Note: the PDK is modified. The flow below ran on IHP SG13G2 with a modified .lib file, in which the cells' delays, pin capacitances and power were randomly rescaled. The results are therefore not those of the original IHP SG13G2. The other PDK files (.lef, .gds, wire RC) are unchanged.

**src/rtl/cpu_datapath.sv**
```systemverilog
// Single-bus 32-bit CPU datapath: registers, a priority bus mux and an inc/shr/pass ALU feeding Z.
// Latency: loads land one clock after the strobe. Backpressure: none; the sequencer owns every strobe.
module cpu_datapath #(
  parameter int WIDTH      = 32,
  parameter int SHAMT_BITS = 5
) (
  input  logic               clk,
  input  logic               clr,
  input  logic [WIDTH-1:0]   MDatain,
  input  logic [WIDTH-1:0]   in_port,
  input  logic               Read,
  input  logic               PCout,
  input  logic               Zlowout,
  input  logic               Zhighout,
  input  logic               MDRout,
  input  logic               R2out,
  input  logic               R3out,
  input  logic               LOout,
  input  logic               HIout,
  input  logic               InPortout,
  input  logic               Cout,
  input  logic               R1in,
  input  logic               R2in,
  input  logic               R3in,
  input  logic               PCin,
  input  logic               IRin,
  input  logic               MARin,
  input  logic               MDRin,
  input  logic               Yin,
  input  logic               Zin,
  input  logic               HIin,
  input  logic               LOin,
  input  logic               IncPC,
  input  logic               SHR,
  output logic [WIDTH-1:0]   bus_q,
  output logic [WIDTH-1:0]   R1_q,
  output logic [WIDTH-1:0]   R2_q,
  output logic [WIDTH-1:0]   R3_q,
  output logic [WIDTH-1:0]   PC_q,
  output logic [WIDTH-1:0]   IR_q,
  output logic [WIDTH-1:0]   MAR_q,
  output logic [WIDTH-1:0]   MDR_q,
  output logic [WIDTH-1:0]   Y_q,
  output logic [WIDTH-1:0]   Zlow_q,
  output logic [WIDTH-1:0]   Zhigh_q
);

  logic [WIDTH-1:0]   hi_q;
  logic [WIDTH-1:0]   lo_q;
  logic [2*WIDTH-1:0] z_q;
  logic [2*WIDTH-1:0] alu_res;
  logic [WIDTH-1:0]   c_sext;

  assign Zlow_q  = z_q[WIDTH-1:0];
  assign Zhigh_q = z_q[2*WIDTH-1:WIDTH];
  assign c_sext  = {{(WIDTH-19){IR_q[18]}}, IR_q[18:0]};

  // Multiple strobes is a sequencer bug; the fixed priority keeps it deterministic.
  always_comb begin
    bus_q = '0;
    if (MDRout)         bus_q = MDR_q;
    else if (PCout)     bus_q = PC_q;
    else if (Zlowout)   bus_q = Zlow_q;
    else if (Zhighout)  bus_q = Zhigh_q;
    else if (R2out)     bus_q = R2_q;
    else if (R3out)     bus_q = R3_q;
    else if (HIout)     bus_q = hi_q;
    else if (LOout)     bus_q = lo_q;
    else if (InPortout) bus_q = in_port;
    else if (Cout)      bus_q = c_sext;
  end

  always_comb begin
    alu_res = '0;
    if (IncPC)    alu_res[WIDTH-1:0] = bus_q + WIDTH'(1);
    else if (SHR) alu_res[WIDTH-1:0] = Y_q >> bus_q[SHAMT_BITS-1:0];
    else          alu_res[WIDTH-1:0] = bus_q;
  end

  always_ff @(posedge clk or negedge clr) begin
    if (!clr) begin
      R1_q  <= '0;
      R2_q  <= '0;
      R3_q  <= '0;
      PC_q  <= '0;
      IR_q  <= '0;
      MAR_q <= '0;
      MDR_q <= '0;
      Y_q   <= '0;
      hi_q  <= '0;
      lo_q  <= '0;
      z_q   <= '0;
    end else begin
      if (R1in)  R1_q  <= bus_q;
      if (R2in)  R2_q  <= bus_q;
      if (R3in)  R3_q  <= bus_q;
      if (PCin)  PC_q  <= bus_q;
      if (IRin)  IR_q  <= bus_q;
      if (MARin) MAR_q <= bus_q;
      if (Yin)   Y_q   <= bus_q;
      if (HIin)  hi_q  <= bus_q;
      if (LOin)  lo_q  <= bus_q;
      if (MDRin) MDR_q <= Read ? MDatain : bus_q;
      if (Zin)   z_q   <= alu_res;
    end
  end

endmodule

```
**config.mk**
```make
export PLATFORM = ihp-sg13g2
export DESIGN_NAME = cpu_datapath
export DESIGN_NICKNAME = d
export VERILOG_FILES = /design/src/rtl/cpu_datapath.sv
export SDC_FILE = /design/constraint.sdc
export NUM_CORES = 1
export LEC_CHECK = 0
export BUFFER_PORTS_ARGS = -buffer_cell sg13g2_buf_2
export CAP_MARGIN = 20
export CORE_UTILIZATION = 45
export DETAILED_ROUTE_END_ITERATION = 12
export GPL_TIMING_DRIVEN = 0
export LIB_FILES = /design/modified/sg13g2_stdcell_typ_1p20V_25C.lib
export PLACE_DENSITY_LB_ADDON = 0.12
export SLEW_MARGIN = 10
export SYNTH_ARGS = -nofsm -noshare
export SYNTH_HDL_FRONTEND = slang
export SYNTH_SLANG_ARGS = --single-unit
```
**constraint.sdc**
```tcl
create_clock -name clk -period 2.1 [get_ports clk]
set_input_delay 0.21 -clock clk [delete_from_list [all_inputs] [get_ports clk]]
set_output_delay 0.21 -clock clk [all_outputs]
set_load 0.02 [all_outputs]
```
**ihp-sg13g2_excerpts/config.mk**
```make
# From ihp-sg13g2/config.mk (excerpt)
# A value set with ?= is a default, which the design's own settings replace.
export DONT_USE_CELLS += \
sg13g2_lgcp_1 \
sg13g2_sighold \
sg13g2_slgcp_1 \
sg13g2_dfrbp_2
export MIN_ROUTING_LAYER    ?= Metal2
export MAX_ROUTING_LAYER    ?= Metal5
```
**ihp-sg13g2_excerpts/tech.lef**
```lef
# From ihp-sg13g2/lef/sg13g2_tech.lef (excerpt)
LAYER Metal1
  TYPE ROUTING ;
  DIRECTION HORIZONTAL ;
  PITCH 0.42 ;
  WIDTH 0.16 ;
END Metal1
LAYER Metal2
  TYPE ROUTING ;
  DIRECTION VERTICAL ;
  PITCH 0.48 ;
  WIDTH 0.20 ;
END Metal2
LAYER Metal3
  TYPE ROUTING ;
  DIRECTION HORIZONTAL ;
  PITCH 0.42 ;
  WIDTH 0.20 ;
END Metal3
LAYER Metal4
  TYPE ROUTING ;
  DIRECTION VERTICAL ;
  PITCH 0.48 ;
  WIDTH 0.20 ;
END Metal4
LAYER Metal5
  TYPE ROUTING ;
  DIRECTION HORIZONTAL ;
  PITCH 0.42 ;
  WIDTH 0.20 ;
END Metal5
# From ihp-sg13g2/lef/sg13g2_stdcell.lef (excerpt)
SITE CoreSite
  CLASS CORE ;
  SIZE 0.48 BY 3.78 ;
END CoreSite
```
**ihp-sg13g2_excerpts/setRC.tcl**
```tcl
# From ihp-sg13g2/setRC.tcl (excerpt)
# Resistance in kohm and capacitance in pF, per um of wire. Final timing uses extracted values instead.
set_layer_rc -layer Metal2 -resistance 2.53519E-03 -capacitance 1.69121E-04
set_layer_rc -layer Metal3 -resistance 1.54329E-03 -capacitance 1.82832E-04
set_layer_rc -layer Metal4 -resistance 6.31424E-04 -capacitance 1.66454E-04
set_layer_rc -layer Metal5 -resistance 6.84051E-04 -capacitance 8.57431E-05
set_wire_rc -signal -resistance 2.07259E-03 -capacitance 1.73072E-04
set_wire_rc -clock -resistance 2.48603E-03 -capacitance 1.44812E-04
```
**ihp-sg13g2_excerpts/modified/cells.lib**
```liberty
/* modified .lib: these are not the original PDK's values */
/* An excerpt, not the whole library; the values are the modified ones that the flow read. It holds,
   for a selection of cell families, the type with the most total area after synthesis (run 1). Some
   cells of the worst setup path after layout (run 1) are included. Delay tables are given for some
   arcs of that path, cut to the rows and columns near its slews and loads. Of an arc's conditions,
   only those that set its delay on the path are kept. Further tables are examples, with their first
   few index points only. Other cells, attributes and tables are omitted. */
/* /design/modified/sg13g2_stdcell_typ_1p20V_25C.lib (modified) */
library (sg13g2_stdcell_typ_1p20V_25C) {
  delay_model : table_lookup;
  capacitive_load_unit (1,pf);
  leakage_power_unit : "1pW";
  time_unit : "1ns";
  voltage_unit : "1V";
  input_threshold_pct_fall : 50;
  input_threshold_pct_rise : 50;
  nom_voltage : 1.2;
  output_threshold_pct_fall : 50;
  output_threshold_pct_rise : 50;
  slew_lower_threshold_pct_fall : 20;
  slew_lower_threshold_pct_rise : 20;
  slew_upper_threshold_pct_fall : 80;
  slew_upper_threshold_pct_rise : 80;
  power_lut_template (POWER_7x7ds1) {
    variable_1 : input_transition_time;
    variable_2 : total_output_net_capacitance;
  }
  lu_table_template (TIMING_DELAY_7x7ds1) {
    variable_1 : input_net_transition;
    variable_2 : total_output_net_capacitance;
  }
  power_lut_template (passive_POWER_7x1ds1) {
    variable_1 : input_transition_time;
  }
  cell (sg13g2_a221oi_1) {
    area : 14.5152;
    cell_leakage_power : 131.02;
    pin (Y) {
      direction : "output";
      function : "!((A1*A2)+(B1*B2)+C1)";
      max_capacitance : 0.3;
      timing () {
        related_pin : "B2";
        timing_sense : negative_unate;
        timing_type : combinational;
        when : "(A1 * !A2 * B1 * !C1)";
        cell_rise (TIMING_DELAY_7x7ds1) {
          index_1 ("0.0186, 0.0966");
          index_2 ("0.001, 0.0234, 0.039");
          values ( \
            "0.104116, 0.297693, 0.430828", \
            "0.132179, 0.327462, 0.460921" \
          );
        }
      }
      internal_power () {
        related_pin : "C1";
        rise_power (POWER_7x7ds1) {
          index_1 ("0.0186, 0.0966, 0.174");
          index_2 ("0.001, 0.0234");
          values ( \
            "0.0032629, 0.00353647", \
            "0.00313745, 0.00332724", \
            "0.0032553, 0.00333157" \
          );
        }
      }
    }
    pin (A1) {
      direction : "input";
      capacitance : 0.00290722;
      rise_capacitance : 0.00288242;
      fall_capacitance : 0.00293201;
    }
    pin (A2) {
      direction : "input";
      capacitance : 0.00294242;
      rise_capacitance : 0.00298974;
      fall_capacitance : 0.00289511;
    }
    pin (B1) {
      direction : "input";
      capacitance : 0.00286604;
      rise_capacitance : 0.00285789;
      fall_capacitance : 0.00287419;
    }
    pin (B2) {
      direction : "input";
      capacitance : 0.00296018;
      rise_capacitance : 0.00302354;
      fall_capacitance : 0.00289682;
    }
    pin (C1) {
      direction : "input";
      capacitance : 0.00279878;
      rise_capacitance : 0.0028747;
      fall_capacitance : 0.00272286;
    }
  }
  cell (sg13g2_and2_1) {
    area : 9.072;
    cell_leakage_power : 114.216;
    pin (X) {
      direction : "output";
      function : "(A*B)";
      max_capacitance : 0.3;
    }
    pin (A) {
      direction : "input";
      capacitance : 0.00244086;
      rise_capacitance : 0.0024426;
      fall_capacitance : 0.00243911;
    }
    pin (B) {
      direction : "input";
      capacitance : 0.00243468;
      rise_capacitance : 0.00248592;
      fall_capacitance : 0.00238343;
    }
  }
  cell (sg13g2_and4_1) {
    area : 14.5152;
    pin (X) {
      direction : "output";
      function : "(A*B*C*D)";
      max_capacitance : 0.3;
      timing () {
        related_pin : "A";
        timing_sense : positive_unate;
        timing_type : combinational;
        cell_rise (TIMING_DELAY_7x7ds1) {
          index_1 ("0.0186, 0.0966");
          index_2 ("0.001, 0.0234, 0.039");
          values ( \
            "0.129713, 0.224181, 0.276129", \
            "0.164, 0.259251, 0.311106" \
          );
        }
      }
    }
    pin (A) {
      direction : "input";
      capacitance : 0.00227498;
      rise_capacitance : 0.00226214;
      fall_capacitance : 0.00228781;
    }
    pin (B) {
      direction : "input";
      capacitance : 0.00239596;
      rise_capacitance : 0.00242905;
      fall_capacitance : 0.00236286;
    }
    pin (C) {
      direction : "input";
      capacitance : 0.00239154;
      rise_capacitance : 0.00243357;
      fall_capacitance : 0.00234951;
    }
    pin (D) {
      direction : "input";
      capacitance : 0.00239918;
      rise_capacitance : 0.00245028;
      fall_capacitance : 0.00234808;
    }
  }
  cell (sg13g2_buf_1) {
    area : 7.2576;
    cell_leakage_power : 91.5631;
    pin (X) {
      direction : "output";
      function : "A";
      max_capacitance : 0.3;
    }
    pin (A) {
      direction : "input";
      capacitance : 0.00258026;
      rise_capacitance : 0.00261371;
      fall_capacitance : 0.00254682;
    }
  }
  cell (sg13g2_buf_2) {
    area : 9.072;
    pin (X) {
      direction : "output";
      function : "A";
      max_capacitance : 0.6;
      timing () {
        related_pin : "A";
        timing_sense : positive_unate;
        timing_type : combinational;
        cell_fall (TIMING_DELAY_7x7ds1) {
          index_1 ("0.0186, 0.0966, 0.174, 0.3294");
          index_2 ("0.001, 0.0468, 0.078");
          values ( \
            "0.0390705, 0.0784435, 0.100932", \
            "0.0622904, 0.102495, 0.125038", \
            "0.0775565, 0.11898, 0.141621", \
            "0.0990938, 0.143563, 0.166166" \
          );
        }
      }
    }
    pin (A) {
      direction : "input";
      capacitance : 0.00298596;
      rise_capacitance : 0.00303582;
      fall_capacitance : 0.00293609;
    }
  }
  cell (sg13g2_dfrbpq_1) {
    area : 48.9888;
    cell_leakage_power : 398.202;
    pin (Q) {
      direction : "output";
      function : "IQ";
      max_capacitance : 0.3;
      timing () {
        related_pin : "CLK";
        timing_sense : non_unate;
        timing_type : rising_edge;
        cell_rise (TIMING_DELAY_7x7ds1) {
          index_1 ("0.0186, 0.0966");
          index_2 ("0.001, 0.0234, 0.039");
          values ( \
            "0.12505, 0.177245, 0.211898", \
            "0.155106, 0.207762, 0.242507" \
          );
        }
      }
    }
    pin (CLK) {
      direction : "input";
      capacitance : 0.00357289;
      rise_capacitance : 0.00383046;
      fall_capacitance : 0.00327238;
      internal_power () {
        rise_power (passive_POWER_7x1ds1) {
          index_1 ("0.0186, 0.0966, 0.174");
          values ( \
            "0.0173435, 0.016737, 0.0167784" \
          );
        }
      }
    }
    pin (D) {
      direction : "input";
      capacitance : 0.00183131;
      rise_capacitance : 0.00181829;
      fall_capacitance : 0.00184434;
    }
    pin (RESET_B) {
      direction : "input";
      capacitance : 0.00656179;
      rise_capacitance : 0.0065746;
      fall_capacitance : 0.00655111;
    }
    ff (IQ,IQN) {
      clear : "RESET_B'";
      clocked_on : "CLK";
      next_state : "D";
    }
  }
  cell (sg13g2_inv_1) {
    area : 5.4432;
    cell_leakage_power : 83.7943;
    pin (Y) {
      direction : "output";
      function : "!(A)";
      max_capacitance : 0.3;
    }
    pin (A) {
      direction : "input";
      capacitance : 0.00309685;
      rise_capacitance : 0.00315274;
      fall_capacitance : 0.00304097;
    }
  }
  cell (sg13g2_inv_2) {
    area : 7.2576;
    pin (Y) {
      direction : "output";
      function : "!(A)";
      max_capacitance : 0.6;
      timing () {
        related_pin : "A";
        timing_sense : negative_unate;
        timing_type : combinational;
        cell_fall (TIMING_DELAY_7x7ds1) {
          index_1 ("0.0186, 0.0966, 0.174");
          index_2 ("0.001, 0.0468, 0.078");
          values ( \
            "0.0166107, 0.0688002, 0.10191", \
            "0.0328494, 0.112559, 0.148838", \
            "0.0412437, 0.145142, 0.187788" \
          );
        }
      }
    }
    pin (A) {
      direction : "input";
      capacitance : 0.00612887;
      rise_capacitance : 0.00623851;
      fall_capacitance : 0.00601922;
    }
  }
  cell (sg13g2_mux2_1) {
    area : 18.144;
    cell_leakage_power : 278.363;
    pin (X) {
      direction : "output";
      function : "(!S*A0)+(S*A1)";
      max_capacitance : 0.3;
      timing () {
        related_pin : "A0";
        timing_sense : positive_unate;
        timing_type : combinational;
        cell_rise (TIMING_DELAY_7x7ds1) {
          index_1 ("0.0186, 0.0966");
          index_2 ("0.001, 0.0234, 0.039");
          values ( \
            "0.0645429, 0.122237, 0.158501", \
            "0.0935559, 0.151521, 0.187865" \
          );
        }
      }
      internal_power () {
        related_pin : "S";
        rise_power (POWER_7x7ds1) {
          index_1 ("0.0186, 0.0966");
          index_2 ("0.001, 0.0234");
          values ( \
            "0.0133429, 0.0139023", \
            "0.0132086, 0.0137397" \
          );
        }
      }
    }
    pin (A0) {
      direction : "input";
      capacitance : 0.0035591;
      rise_capacitance : 0.00361345;
      fall_capacitance : 0.00350474;
    }
    pin (A1) {
      direction : "input";
      capacitance : 0.0036923;
      rise_capacitance : 0.00374643;
      fall_capacitance : 0.00363817;
    }
    pin (S) {
      direction : "input";
      capacitance : 0.0064644;
      rise_capacitance : 0.00652364;
      fall_capacitance : 0.00640516;
    }
  }
  cell (sg13g2_nand2_1) {
    area : 7.2576;
    cell_leakage_power : 103.994;
    pin (Y) {
      direction : "output";
      function : "!(A*B)";
      max_capacitance : 0.3;
    }
    pin (A) {
      direction : "input";
      capacitance : 0.00303023;
      rise_capacitance : 0.00307402;
      fall_capacitance : 0.00298643;
    }
    pin (B) {
      direction : "input";
      capacitance : 0.00312703;
      rise_capacitance : 0.00325083;
      fall_capacitance : 0.00300321;
    }
  }
  cell (sg13g2_nand4_1) {
    area : 10.8864;
    pin (Y) {
      direction : "output";
      function : "!(A*B*C*D)";
      max_capacitance : 0.3;
      timing () {
        related_pin : "D";
        timing_sense : negative_unate;
        timing_type : combinational;
        cell_fall (TIMING_DELAY_7x7ds1) {
          index_1 ("0.0186, 0.0966, 0.174");
          index_2 ("0.001, 0.0234");
          values ( \
            "0.072172, 0.226974", \
            "0.0946508, 0.252287", \
            "0.110055, 0.272689" \
          );
        }
      }
    }
    pin (A) {
      direction : "input";
      capacitance : 0.00301458;
      rise_capacitance : 0.00304759;
      fall_capacitance : 0.00298156;
    }
    pin (B) {
      direction : "input";
      capacitance : 0.00316086;
      rise_capacitance : 0.00326233;
      fall_capacitance : 0.00305937;
    }
    pin (C) {
      direction : "input";
      capacitance : 0.00318052;
      rise_capacitance : 0.00329534;
      fall_capacitance : 0.00306571;
    }
    pin (D) {
      direction : "input";
      capacitance : 0.00314931;
      rise_capacitance : 0.00327733;
      fall_capacitance : 0.00302129;
    }
  }
  cell (sg13g2_nor2_1) {
    area : 7.2576;
    cell_leakage_power : 111.117;
    pin (Y) {
      direction : "output";
      function : "!(A+B)";
      max_capacitance : 0.3;
      timing () {
        related_pin : "A";
        timing_sense : negative_unate;
        timing_type : combinational;
        cell_rise (TIMING_DELAY_7x7ds1) {
          index_1 ("0.0186, 0.0966");
          index_2 ("0.001, 0.0234");
          values ( \
            "0.0381726, 0.157354", \
            "0.0597056, 0.185676" \
          );
        }
      }
    }
    pin (A) {
      direction : "input";
      capacitance : 0.00346638;
      rise_capacitance : 0.00343389;
      fall_capacitance : 0.00349887;
    }
    pin (B) {
      direction : "input";
      capacitance : 0.00332773;
      rise_capacitance : 0.00341176;
      fall_capacitance : 0.00324369;
    }
  }
  cell (sg13g2_o21ai_1) {
    area : 9.072;
    cell_leakage_power : 172.23;
    pin (Y) {
      direction : "output";
      function : "!((A1+A2)*B1)";
      max_capacitance : 0.3;
      timing () {
        related_pin : "A1";
        timing_sense : negative_unate;
        timing_type : combinational;
        cell_rise (TIMING_DELAY_7x7ds1) {
          index_1 ("0.0186, 0.0966, 0.174");
          index_2 ("0.001, 0.0234, 0.039");
          values ( \
            "0.0802098, 0.268352, 0.397181", \
            "0.114418, 0.307238, 0.436406", \
            "0.136661, 0.340518, 0.470159" \
          );
        }
      }
    }
    pin (A1) {
      direction : "input";
      capacitance : 0.00472017;
      rise_capacitance : 0.00484985;
      fall_capacitance : 0.00459049;
    }
    pin (A2) {
      direction : "input";
      capacitance : 0.00467684;
      rise_capacitance : 0.00493856;
      fall_capacitance : 0.00441512;
    }
    pin (B1) {
      direction : "input";
      capacitance : 0.00449348;
      rise_capacitance : 0.00461947;
      fall_capacitance : 0.0043675;
    }
  }
  cell (sg13g2_or4_1) {
    area : 14.5152;
    cell_leakage_power : 96.805;
    pin (X) {
      direction : "output";
      function : "(A+B+C+D)";
      max_capacitance : 0.3;
      timing () {
        related_pin : "A";
        timing_sense : positive_unate;
        timing_type : combinational;
        cell_rise (TIMING_DELAY_7x7ds1) {
          index_1 ("0.0186, 0.0966");
          index_2 ("0.001, 0.0234, 0.039");
          values ( \
            "0.075656, 0.153654, 0.203141", \
            "0.123906, 0.201732, 0.251236" \
          );
        }
      }
    }
    pin (A) {
      direction : "input";
      capacitance : 0.00362299;
      rise_capacitance : 0.00364143;
      fall_capacitance : 0.00360455;
    }
    pin (B) {
      direction : "input";
      capacitance : 0.00349601;
      rise_capacitance : 0.00354515;
      fall_capacitance : 0.00344688;
    }
    pin (C) {
      direction : "input";
      capacitance : 0.00345015;
      rise_capacitance : 0.00352152;
      fall_capacitance : 0.00337879;
    }
    pin (D) {
      direction : "input";
      capacitance : 0.00333521;
      rise_capacitance : 0.0034812;
      fall_capacitance : 0.00318921;
    }
  }
  cell (sg13g2_tielo) {
    area : 7.2576;
    cell_leakage_power : 63.0543;
    pin (L_LO) {
      direction : "output";
      function : "0";
    }
  }
  cell (sg13g2_xnor2_1) {
    area : 14.5152;
    cell_leakage_power : 253.197;
    pin (Y) {
      direction : "output";
      function : "!(A^B)";
      max_capacitance : 0.3;
      timing () {
        related_pin : "B";
        timing_sense : non_unate;
        timing_type : combinational;
        cell_fall (TIMING_DELAY_7x7ds1) {
          index_1 ("0.0966, 0.174");
          index_2 ("0.001, 0.0234, 0.039");
          values ( \
            "0.0702318, 0.18051, 0.24799", \
            "0.0866558, 0.212869, 0.283482" \
          );
        }
      }
    }
    pin (A) {
      direction : "input";
      capacitance : 0.00579044;
      rise_capacitance : 0.00582463;
      fall_capacitance : 0.00575626;
    }
    pin (B) {
      direction : "input";
      capacitance : 0.00524096;
      rise_capacitance : 0.0052629;
      fall_capacitance : 0.00521902;
    }
  }
}
```
Results with the modified .lib:
Use of the excerpt's cells after synthesis (run 1)

Instances and area:

| library cell     | count | area of all instances (µm²) |
|---|---|---|
| dfrbpq_1         | 352   | 17244.1 |
| mux2_1           | 270   | 4898.9 |
| a221oi_1         | 103   | 1495.1 |
| buf_1            | 202   | 1466.0 |
| o21ai_1          | 136   | 1233.8 |
| nor2_1           | 111   | 805.6 |
| nand2_1          | 106   | 769.3 |
| inv_1            | 78    | 424.6 |
| buf_2            | 33    | 299.4 |
| xnor2_1          | 18    | 261.3 |
| and2_1           | 21    | 190.5 |
| and4_1           | 8     | 116.1 |
| nand4_1          | 10    | 108.9 |
| or4_1            | 6     | 87.1 |
| inv_2            | 4     | 29.0 |
| tielo            | 1     | 7.3 |
| other types (23) | 411   | 5349.8 |
| all cells        | 1870  | 34786.7 |

Slew, load and delay along the final worst setup path (run 1)

Loads are pin plus wire capacitance. Wire resistance can move a delay away from a plain table lookup.

Path type: in2reg
Input arrival: 0.2100 ns

Arc by arc:

| library cell | timing arc | edges        | input wire delay (ns) | input transition (ns) | load (pF) | cell delay (ns) |
|---|---|---|---|---|---|---|
| buf_2        | A -> X     | rise -> rise | 0.0003                | 0.0006                | 0.0157    | 0.0447 |
| buf_8        | A -> X     | rise -> rise | 0.0001                | 0.0266                | 0.0240    | 0.0439 |
| buf_2        | A -> X     | rise -> rise | 0.0003                | 0.0161                | 0.0603    | 0.0917 |
| inv_2        | A -> Y     | rise -> fall | 0.0007                | 0.0826                | 0.0104    | 0.0453 |
| buf_2        | A -> X     | fall -> fall | 0.0001                | 0.0305                | 0.0484    | 0.0830 |
| nor2_1       | A -> Y     | fall -> rise | 0.0004                | 0.0532                | 0.0054    | 0.0716 |
| buf_2        | A -> X     | rise -> rise | 0.0000                | 0.0593                | 0.0431    | 0.0889 |
| buf_2        | A -> X     | rise -> rise | 0.0006                | 0.0619                | 0.0664    | 0.1105 |
| a221oi_1     | A2 -> Y    | rise -> fall | 0.0004                | 0.0906                | 0.0124    | 0.1348 |
| a221oi_1     | B1 -> Y    | fall -> rise | 0.0003                | 0.1204                | 0.0042    | 0.1529 |
| buf_2        | A -> X     | rise -> rise | 0.0000                | 0.1193                | 0.0154    | 0.0788 |
| and4_1       | A -> X     | rise -> rise | 0.0002                | 0.0288                | 0.0094    | 0.1696 |
| buf_2        | A -> X     | rise -> rise | 0.0001                | 0.0697                | 0.0165    | 0.0668 |
| nand4_1      | D -> Y     | rise -> fall | 0.0002                | 0.0290                | 0.0070    | 0.1167 |
| buf_2        | A -> X     | fall -> fall | 0.0001                | 0.0980                | 0.0219    | 0.0807 |
| buf_2        | A -> X     | fall -> fall | 0.0006                | 0.0301                | 0.0288    | 0.0663 |
| buf_8        | A -> X     | fall -> fall | 0.0001                | 0.0359                | 0.0704    | 0.0604 |
| nor4_2       | C -> Y     | fall -> rise | 0.0015                | 0.0266                | 0.0118    | 0.1444 |
| xnor2_1      | B -> Y     | rise -> fall | 0.0002                | 0.1496                | 0.0084    | 0.1215 |
| a221oi_1     | B2 -> Y    | fall -> rise | 0.0001                | 0.0775                | 0.0021    | 0.1352 |

Arrival time: 2.1239 ns
Data required time: 2.1655 ns
Setup slack: 0.0416 ns

Results with the modified .lib:
==> impl_metrics.ini, run 1 <==
[clock_tree]
clock-sinks = 352
numCtsBuffers = 53
hold_buffers = 0
max-clock-path-buffers = 3
htree_levels = 3
cts-root-buf = buf_16
clkTransAtPathRegs_ns = 0.02
clock_latency_ns = 0.18
cts_tree = done

[placed_design]
routabilityCongestion = 0.581
portBuffers = 388
dp_slack_ns = -0.527
dp_hpwl_mm = 101

[timing]
period_share = 0.980
drv_fanout = 0
worst_slack_ns = 0.0416
fin_crit_ns = 2.06
finalClockSkew_ns = 0.00864
worst_pin_slew_ns = 0.397
slew_headroom = 0.842
tns_ns = 0
report.final.slew_viol_count = 0
hold_viol = 0
setup_violations = 0
fmax_ghz = 0.486

[synthesis]
netlist_area_um2 = 34800
avgSynthCellArea_um2 = 18.6
synth_cell_types = 39
seq_area_frac_synth = 0.496
synth_seq_cells = 352
yosys_warnings = 1
postSynthCellCount = 1870

[global_routing]
grt_max_degree = 9
grt-ovfl-total = 0
antenna_found_initial = 0
grt_pass1_vias = 18200
track_usage = 0.157
grt_pass1_wl_mm = 167

[die]
die_x_um = 313
taps = 0
die_h_um = 313
io_pins = 442
initial_utilization = 0.454
core.rowCount = 73
die_area_um2 = 98000
core_um2 = 76600

[min_path]
hp-class = primary input to register
hp-start = IRin
hold_depth = 3
hold_path_end = IR_q[31]$_DFFE_PN0P_

[drt]
ant_nets = 0
first_iter_violations = 1439
dr.pass1.iters = 5
wl_metal3_mm = 61.1
metal4_length_mm = 7.09
wirelength_mm = 122
drc_errors = 0
via_per_inst = 6.90
routedWlPerCell_um = 47.0
vias = 17900
drt-metal2-wl_mm = 53.3

[run_status]
status = finished, final reports clean

[setup_path]
path_max_fanout = 8
cp.arrival_ns = 2.12
r2r_setup_slack_ns = 0.09
end_kind = register
critical_path_class = primary input to register
rr_endpoint = z_q[31]$_DFFE_PN0P_
cp-start-kind = primary input
r2r-start = IR_q[18]$_DFFE_PN0P_
required_ns = 2.17
ff2ff_path_depth = 15

[flow_run]
maxCapViolCount = 0

[power]
ir_worst_vdd_uv = 20600
power.density_nw_per_um2 = 722
p_leak_nw = 2470

[final_layout]
num_antenna_cells = 0
syn2layout_area_growth_pct = 24.3
drive_gt1_frac = 0.233
final_nets = 2681
routing by layer:
| layer | track usage | part of all wire | vias to the layer above |
|---|---|---|---|
| Metal1 | - | - | 8300 |
| Metal2 | 0.336 | 0.44 | 8697 |
| Metal3 | 0.285 | 0.50 | 829 |
| Metal4 | 0.0108 | 0.058 | 53 |
| Metal5 | 0.000944 | 0.0044 | - |
what timing repair did:
action / CTS / global route
pin swaps: 32 / 34
setup buffers: 17 / 9
gates cloned: 0 / 0
resized for setup: 43 / 46
setup endpoints to repair: 87 / 43
critical path, cell delays in order:
cell and delay (ns):
buf_2 0.04, buf_8 0.04, buf_2 0.09, inv_2 0.05, buf_2 0.08, nor2_1 0.07
buf_2 0.09, buf_2 0.11, a221oi_1 0.13, a221oi_1 0.15, buf_2 0.08, and4_1 0.17
buf_2 0.07, nand4_1 0.12, buf_2 0.08, buf_2 0.07, buf_8 0.06, nor4_2 0.14
xnor2_1 0.12, a221oi_1 0.14
Yosys cell counts:
cell | count | share of area
or4_1 | 6 | 0.0025
a21o_1 | 38 | 0.014
nor4_1 | 7 | 0.0022
nor2b_1 | 26 | 0.0068
nor3_1 | 14 | 0.0037
nor2_1 | 111 | 0.023
tielo | 1 | 0.00021
a221oi_1 | 103 | 0.043
dfrbpq_1 | 352 | 0.50
nor2b_2 | 1 | 0.00037
and2_1 | 21 | 0.0055
or3_1 | 4 | 0.0015
buf_1 | 202 | 0.042
buf_4 | 21 | 0.0088
mux4_1 | 31 | 0.034
a22oi_1 | 22 | 0.0069
o21ai_1 | 136 | 0.035
nor2_2 | 2 | 0.00063
nand2_1 | 106 | 0.022
nand4_1 | 10 | 0.0031
a21oi_2 | 4 | 0.0017
inv_2 | 4 | 0.00083
buf_8 | 8 | 0.0054
buf_16 | 1 | 0.0013
and3_1 | 8 | 0.0029
xor2_1 | 3 | 0.0013
mux2_1 | 270 | 0.14
nand3b_1 | 14 | 0.0051
nand2b_1 | 44 | 0.011
nor3_2 | 3 | 0.0014
nand3_1 | 14 | 0.0037
or2_1 | 8 | 0.0021
and2_2 | 1 | 0.00031
inv_1 | 78 | 0.012
a21oi_1 | 129 | 0.034
and4_1 | 8 | 0.0033
buf_2 | 33 | 0.0086
xnor2_1 | 18 | 0.0075
nor4_2 | 8 | 0.0050
area by class of cell:
class / instances / area [um^2]
fillers: 4163 / 33300
inverters: 82 / 455
repair buffers: 635 / 5550
clock buffers: 57 / 2590
multi-input cells: 1170 / 14800
tie cells: 32 / 232
flip-flops and latches: 352 / 17200
plain buffers: 265 / 2340
cell families after synthesis:
kind of cell,Yosys count,synth area share
DFF,352,0.496
xor gates and xnor gates,21,0.00876
AOI/OAI and AO/OA,432,0.134
muxes,301,0.175
and+or+nand+nor,416,0.107
other,1,0.000209
buffers and inverters,347,0.0793
worst max-delay path by stage:
| stage | startpoint | slack [ns] | end |
|---|---|---|---|
| final | R2out | 0.04 | z_q[20]$_DFFE_PN0P_ |
| after global routing | R2out | -0.02 | z_q[20]$_DFFE_PN0P_ |
| after CTS | Cout | 0.0008 | bus_q[2] |
| after detailed placement | Zlowout | -0.53 | z_q[3]$_DFFE_PN0P_ |
| after global placement | clr | -1.75 | MDR_q[29]$_DFFE_PN0P_ |
| after floorplan | Cout | 0.33 | z_q[21]$_DFFE_PN0P_ |
per-stage QoR:
stage          total power [mW]  area (um^2)  utilization  std cells  hold WS (ns)
6_report                   31.2        43200        0.565       2593         0.220
5_1_grt                    31.9        43200        0.565       2593         0.182
4_1_cts                    31.1        43000        0.561       2584         0.176
3_5_place_dp               24.0        40100        0.524       2510         0.243
3_3_place_gp               23.9        38500        0.503       2289         0.239
2_1_floorplan              21.2        35000            -       1901         0.234
cells in the final DEF, fill, tap and decap left out, drive strengths merged:
cell type and n:
or2 8, a22oi 22, nand3 14, nor2b 27
a21oi 133, mux4 31, mux2 270, nand3b 14
or4 6, nand4 10, or3 4, xnor2 18
dfrbpq 352, a221oi 103, nor2 113, and3 8
inv 82, nand2 106, tielo 32, nor4 15
and4 8, buf 957, and2 22, xor2 3
o21ai 136, nand2b 44, nor3 17, a21o 38
sequential cells by signal, summed over array words and instances (netlist names):
register,count
lo_q,32
MAR_q,32
hi_q,32
R2_q,32
z_q,32
MDR_q,32
IR_q,32
PC_q,32
R3_q,32
Y_q,32
R1_q,32
report_power, final:
part	internal, mW	switching (mW)
registers	16.8	0.747
logic	3.07	3.61
clock network	4.60	2.43
Note: power is estimated with default switching activity, not from simulation.
==> inputs of run 2 (changes only) <==
Settings changed: CAP_MARGIN 20 to 15, CORE_MARGIN set to 22.
Results with the modified .lib:
==> run 2 against run 1 <==
Net effect: clock power about the same; highest routed layer unchanged; register-to-register slack worse by 0.02 ns; total power is 0.17% higher; via count rose by 0.46%; design area is essentially flat.
==> impl_metrics.ini, run 2 (synthesis results as in run 1) <==
[timing]
hold_viol = 0
worst_pin_slew_ns = 0.365
fmax_ghz = 0.480
fin_crit_ns = 2.08
setup_violations = 0
slew_headroom = 0.854
finalClockSkew_ns = 0.00765
hold_slack_ns = 0.216
period_share = 0.992
worst_slack_ns = 0.0173
drv_fanout = 0
report.final.slew_viol_count = 0

[min_path]
hp-class = primary input to register

[die]
taps = 0
io_pins = 442
core.rowCount = 73
die_h_um = 322
die_area_um2 = 104000
die_x_um = 322
initial_utilization = 0.454
core_um2 = 76700

[final_layout]
final_common_cell = buf_2
nFillCells = 4151
postLayoutCellArea_um2 = 43200
syn2layout_area_growth_pct = 24.2
final_cell_mix = buf_2, buf_1, dfrbpq_1
fin_util = 0.564
drive_gt1_frac = 0.230
num_antenna_cells = 0
final_nets = 2683

[placed_design]
dp_hpwl_mm = 103
portBuffers = 388
routabilityCongestion = 0.596
place_area_um2 = 40100
dp_slack_ns = -0.504

[setup_path]
critical_path_class = primary input to register
end_kind = register
path_max_fanout = 8
cp-start-kind = primary input
cp.arrival_ns = 2.15
required_ns = 2.16

[global_routing]
track_usage = 0.151
antenna_found_initial = 0
grt_max_degree = 9
grt_pass1_wl_mm = 169
grt_pass1_vias = 18200
grt-ovfl-total = 0

[clock_tree]
clkTransAtPathRegs_ns = 0.02
max-clock-path-buffers = 3
clock-sinks = 352
clock_latency_ns = 0.18
cts_tree = done
htree_levels = 3
cts-root-buf = buf_16
numCtsBuffers = 53

[drt]
drc_errors = 0
first_iter_violations = 1321
ant_nets = 0
via_per_inst = 6.92
routedWlPerCell_um = 47.8
wirelength_mm = 124
vias = 18000
dr.pass1.iters = 7

[run_status]
status = finished, final reports clean

[power]
p_leak_nw = 2500
power.density_nw_per_um2 = 724
fin_total_pwr_mw = 31.3
ir_worst_vdd_uv = 32500

[flow_run]
maxCapViolCount = 0
run 2: cell type report:
cell class / instances / area, um^2 / area share
Buffer: 265 / 2340 / 0.0541
Clock buffer: 57 / 2590 / 0.0598
Inverter: 82 / 455 / 0.0105
Multi-Input combinational cell: 1170 / 14800 / 0.342
Sequential cell: 352 / 17200 / 0.399
Tie cell: 32 / 232 / 0.00537
Timing Repair Buffer: 637 / 5570 / 0.129
run 2: per-layer routing:
layer	vias to the layer above	global-route usage	wire, um
Metal5	-	0.000925	388
Metal4	28	0.0136	7020
Metal3	751	0.272	62300
Metal2	8880	0.324	54400
Metal1	8302	-	-
run 2: per-stage QoR:
step,TNS (ns),cells
floorplan,0,1901
global placement,-538.51,2289
detailed placement,-34.66,2511
CTS,0,2587
global route,-0.0867,2595
finish,0,2595
run 2: final timing paths:
kind	startpoint	to	slack, ns	depth (start not counted)
max	R2out	z_q[19]$_DFFE_PN0P_	0.02	19
min	IRin	IR_q[10]$_DFFE_PN0P_	0.22	3
max in group asynchronous	clr	R2_q[26]$_DFFE_PN0P_	1.18	5
min reg2reg	R1_q[3]$_DFFE_PN0P_	R1_q[3]$_DFFE_PN0P_	0.25	2
min in group asynchronous	clr	hi_q[7]$_DFFE_PN0P_	0.46	3
max reg2reg	IR_q[2]$_DFFE_PN0P_	z_q[19]$_DFFE_PN0P_	0.07	15
run 2: worst max-delay path, stage by stage:
cell	delay, ns
buf_2	0.04
buf_8	0.04
buf_2	0.09
inv_2	0.04
buf_2	0.08
and3_1	0.10
a221oi_1	0.23
o21ai_1	0.19
buf_2	0.11
buf_1	0.05
buf_1	0.05
buf_2	0.06
buf_2	0.09
and2_1	0.10
a221oi_1	0.15
buf_2	0.09
nor2_1	0.04
o21ai_1	0.25
a221oi_1	0.12
run 2: power by group:
part / internal (mW) / switching [mW]
Clock: 4.60 / 2.45
Sequential: 16.8 / 0.741
Combinational: 3.08 / 3.65
Total: 24.4 / 6.84
run 2: what timing repair did:
| item | in CTS | in global routing |
|---|---|---|
| hold buffers | 0 | 0 |
| gates resized for setup | 50 | 33 |
| endpoints found under the setup margin | 89 | 49 |
| pin swaps | 30 | 29 |
| setup buffers | 19 | 8 |
==> inputs of run 3 (changes only) <==
Settings changed: RECOVER_POWER set to 50.
Results with the modified .lib:
==> run 3 against run 2 <==
Net effect: die area unchanged; first-iteration DRC count down 1.4%; register-to-register slack about the same; maximum frequency about the same; non-clock buffer count unchanged; hold slack better by 0.00070 ns; setup slack worse by 0.0013 ns; critical endpoint unchanged.
==> impl_metrics.ini, run 3 (synthesis results as in run 1) <==
[run_status]
status = finished, final reports clean

[final_layout]
nFillCells = 4262
drive_gt1_frac = 0.118
finalNonFillerCells = 2595
final_nets = 2683
num_antenna_cells = 0
final_common_cell = buf_1
syn2layout_area_growth_pct = 22.7
postLayoutCellArea_um2 = 42700
fin_util = 0.557
final_cell_mix = buf_1, dfrbpq_1, mux2_1

[drt]
routedWlPerCell_um = 47.7
via_per_inst = 6.93
first_iter_violations = 1303
dr.pass1.iters = 5
vias = 18000
wirelength_mm = 124
drc_errors = 0
ant_nets = 0

[timing]
finalClockSkew_ns = 0.00814
slew_headroom = 0.872
hold_slack_ns = 0.217
worst_slack_ns = 0.0159
hold_viol = 0
worst_pin_slew_ns = 0.322
drv_fanout = 0
fmax_ghz = 0.480
setup_violations = 0
fin_crit_ns = 2.08
report.final.slew_viol_count = 0
period_share = 0.992

[global_routing]
antenna_found_initial = 0
track_usage = 0.151
use_metal3 = 0.272
grt_max_degree = 9
metal2_usage = 0.324
use_metal4 = 0.0136
grt_pass1_vias = 18200
grt_pass1_wl_mm = 169
grt-ovfl-total = 0
gr-max-usage-layer = Metal2

[setup_path]
cp-start-kind = primary input
r2r-start = z_q[1]$_DFFE_PN0P_
required_ns = 2.16
cp.arrival_ns = 2.15
critical_path_class = primary input to register
path_max_fanout = 8
ff2ff_path_depth = 15
end_kind = register
rr_endpoint = z_q[19]$_DFFE_PN0P_
r2r_setup_slack_ns = 0.07

[die]
initial_utilization = 0.454
die_x_um = 322
io_pins = 442
die_area_um2 = 104000
core.rowCount = 73
taps = 0
core_um2 = 76700
die_h_um = 322

[min_path]
hold_depth = 3
hold_path_end = IR_q[10]$_DFFE_PN0P_
hp-class = primary input to register
hp-start = IRin

[clock_tree]
clock_latency_ns = 0.18
clock-sinks = 352
cts-root-buf = buf_16
htree_levels = 3
hold_buffers = 0
cts_tree = done
max-clock-path-buffers = 3
numCtsBuffers = 53
clkTransAtPathRegs_ns = 0.02

[placed_design]
dp_hpwl_mm = 103
dp_slack_ns = -0.504
place_area_um2 = 40100
dp.cells = 2511
portBuffers = 388
routabilityCongestion = 0.596

[power]
p_leak_nw = 2500
power.density_nw_per_um2 = 726
ir_worst_vdd_uv = 13800

[flow_run]
maxCapViolCount = 0
==> run 3: changes by cell type in the layout (fill, tap and decap cells not counted) <==
| cell | previous run | this run |
|---|---|---|
| buf_1 | 389 | 678 |
| buf_2 | 460 | 171 |
==> run 3: how the worst max path moves through the flow <==
stage          start                     to  cells after the start
2_1_floorplan   Cout    z_q[21]$_DFFE_PN0P_                     15
3_3_place_gp     clr  MDR_q[29]$_DFFE_PN0P_                      1
3_5_place_dp    Cout     z_q[5]$_DFFE_PN0P_                     18
4_1_cts         Cout    z_q[31]$_DFFE_PN0P_                     17
5_1_grt        R2out    z_q[19]$_DFFE_PN0P_                     19
6_report       R2out    z_q[19]$_DFFE_PN0P_                     19
==> run 3: per-stage QoR <==
step	TNS, ns	total power, mW
after floorplan	0	21.2
after global placement	-538.51	23.9
after detailed placement	-34.66	24.1
after CTS	0	31.1
after global routing	-0.0867	31.6
final	0	31.0
==> run 3: layout make-up <==
class	instances	area [um^2]	area share
flip-flops and latches	352	17200	0.404
tie cells	32	232	0.00544
plain buffers	265	2340	0.0547
repair buffers	637	5040	0.118
multi-input cells	1170	14800	0.347
clock buffers	57	2590	0.0606
inverters	82	455	0.0107
==> run 3: worst max-delay path, cell delays in order <==
cell      delay (ns)
buf_2           0.04
buf_8           0.05
buf_2           0.09
inv_2           0.04
buf_2           0.08
and3_1          0.10
a221oi_1        0.23
o21ai_1         0.19
buf_2           0.10
buf_1           0.05
buf_1           0.05
buf_2           0.06
buf_2           0.09
and2_1          0.10
a221oi_1        0.15
buf_2           0.09
nor2_1          0.04
o21ai_1         0.26
a221oi_1        0.12
==> run 3: what timing repair did <==
item                                    4_1_cts  5_1_grt
endpoints found under the setup margin       89       49
setup buffers                                19        8
resized for setup                            50       33
pin swaps                                    30       29
==> run 3: power by group <==
group          switching, mW  total, mW  internal [mW]
clock                   2.44       7.05           4.60
sequential             0.723       17.5           16.7
combinational           3.64       6.45           2.82
total                   6.80       31.0           24.2
==> run 3: routing by layer <==
metal / up-vias / wire length, um
Metal5: - / 445
Metal4: 34 / 7170
Metal3: 771 / 62200
Metal2: 8864 / 53900
Metal1: 8310 / -
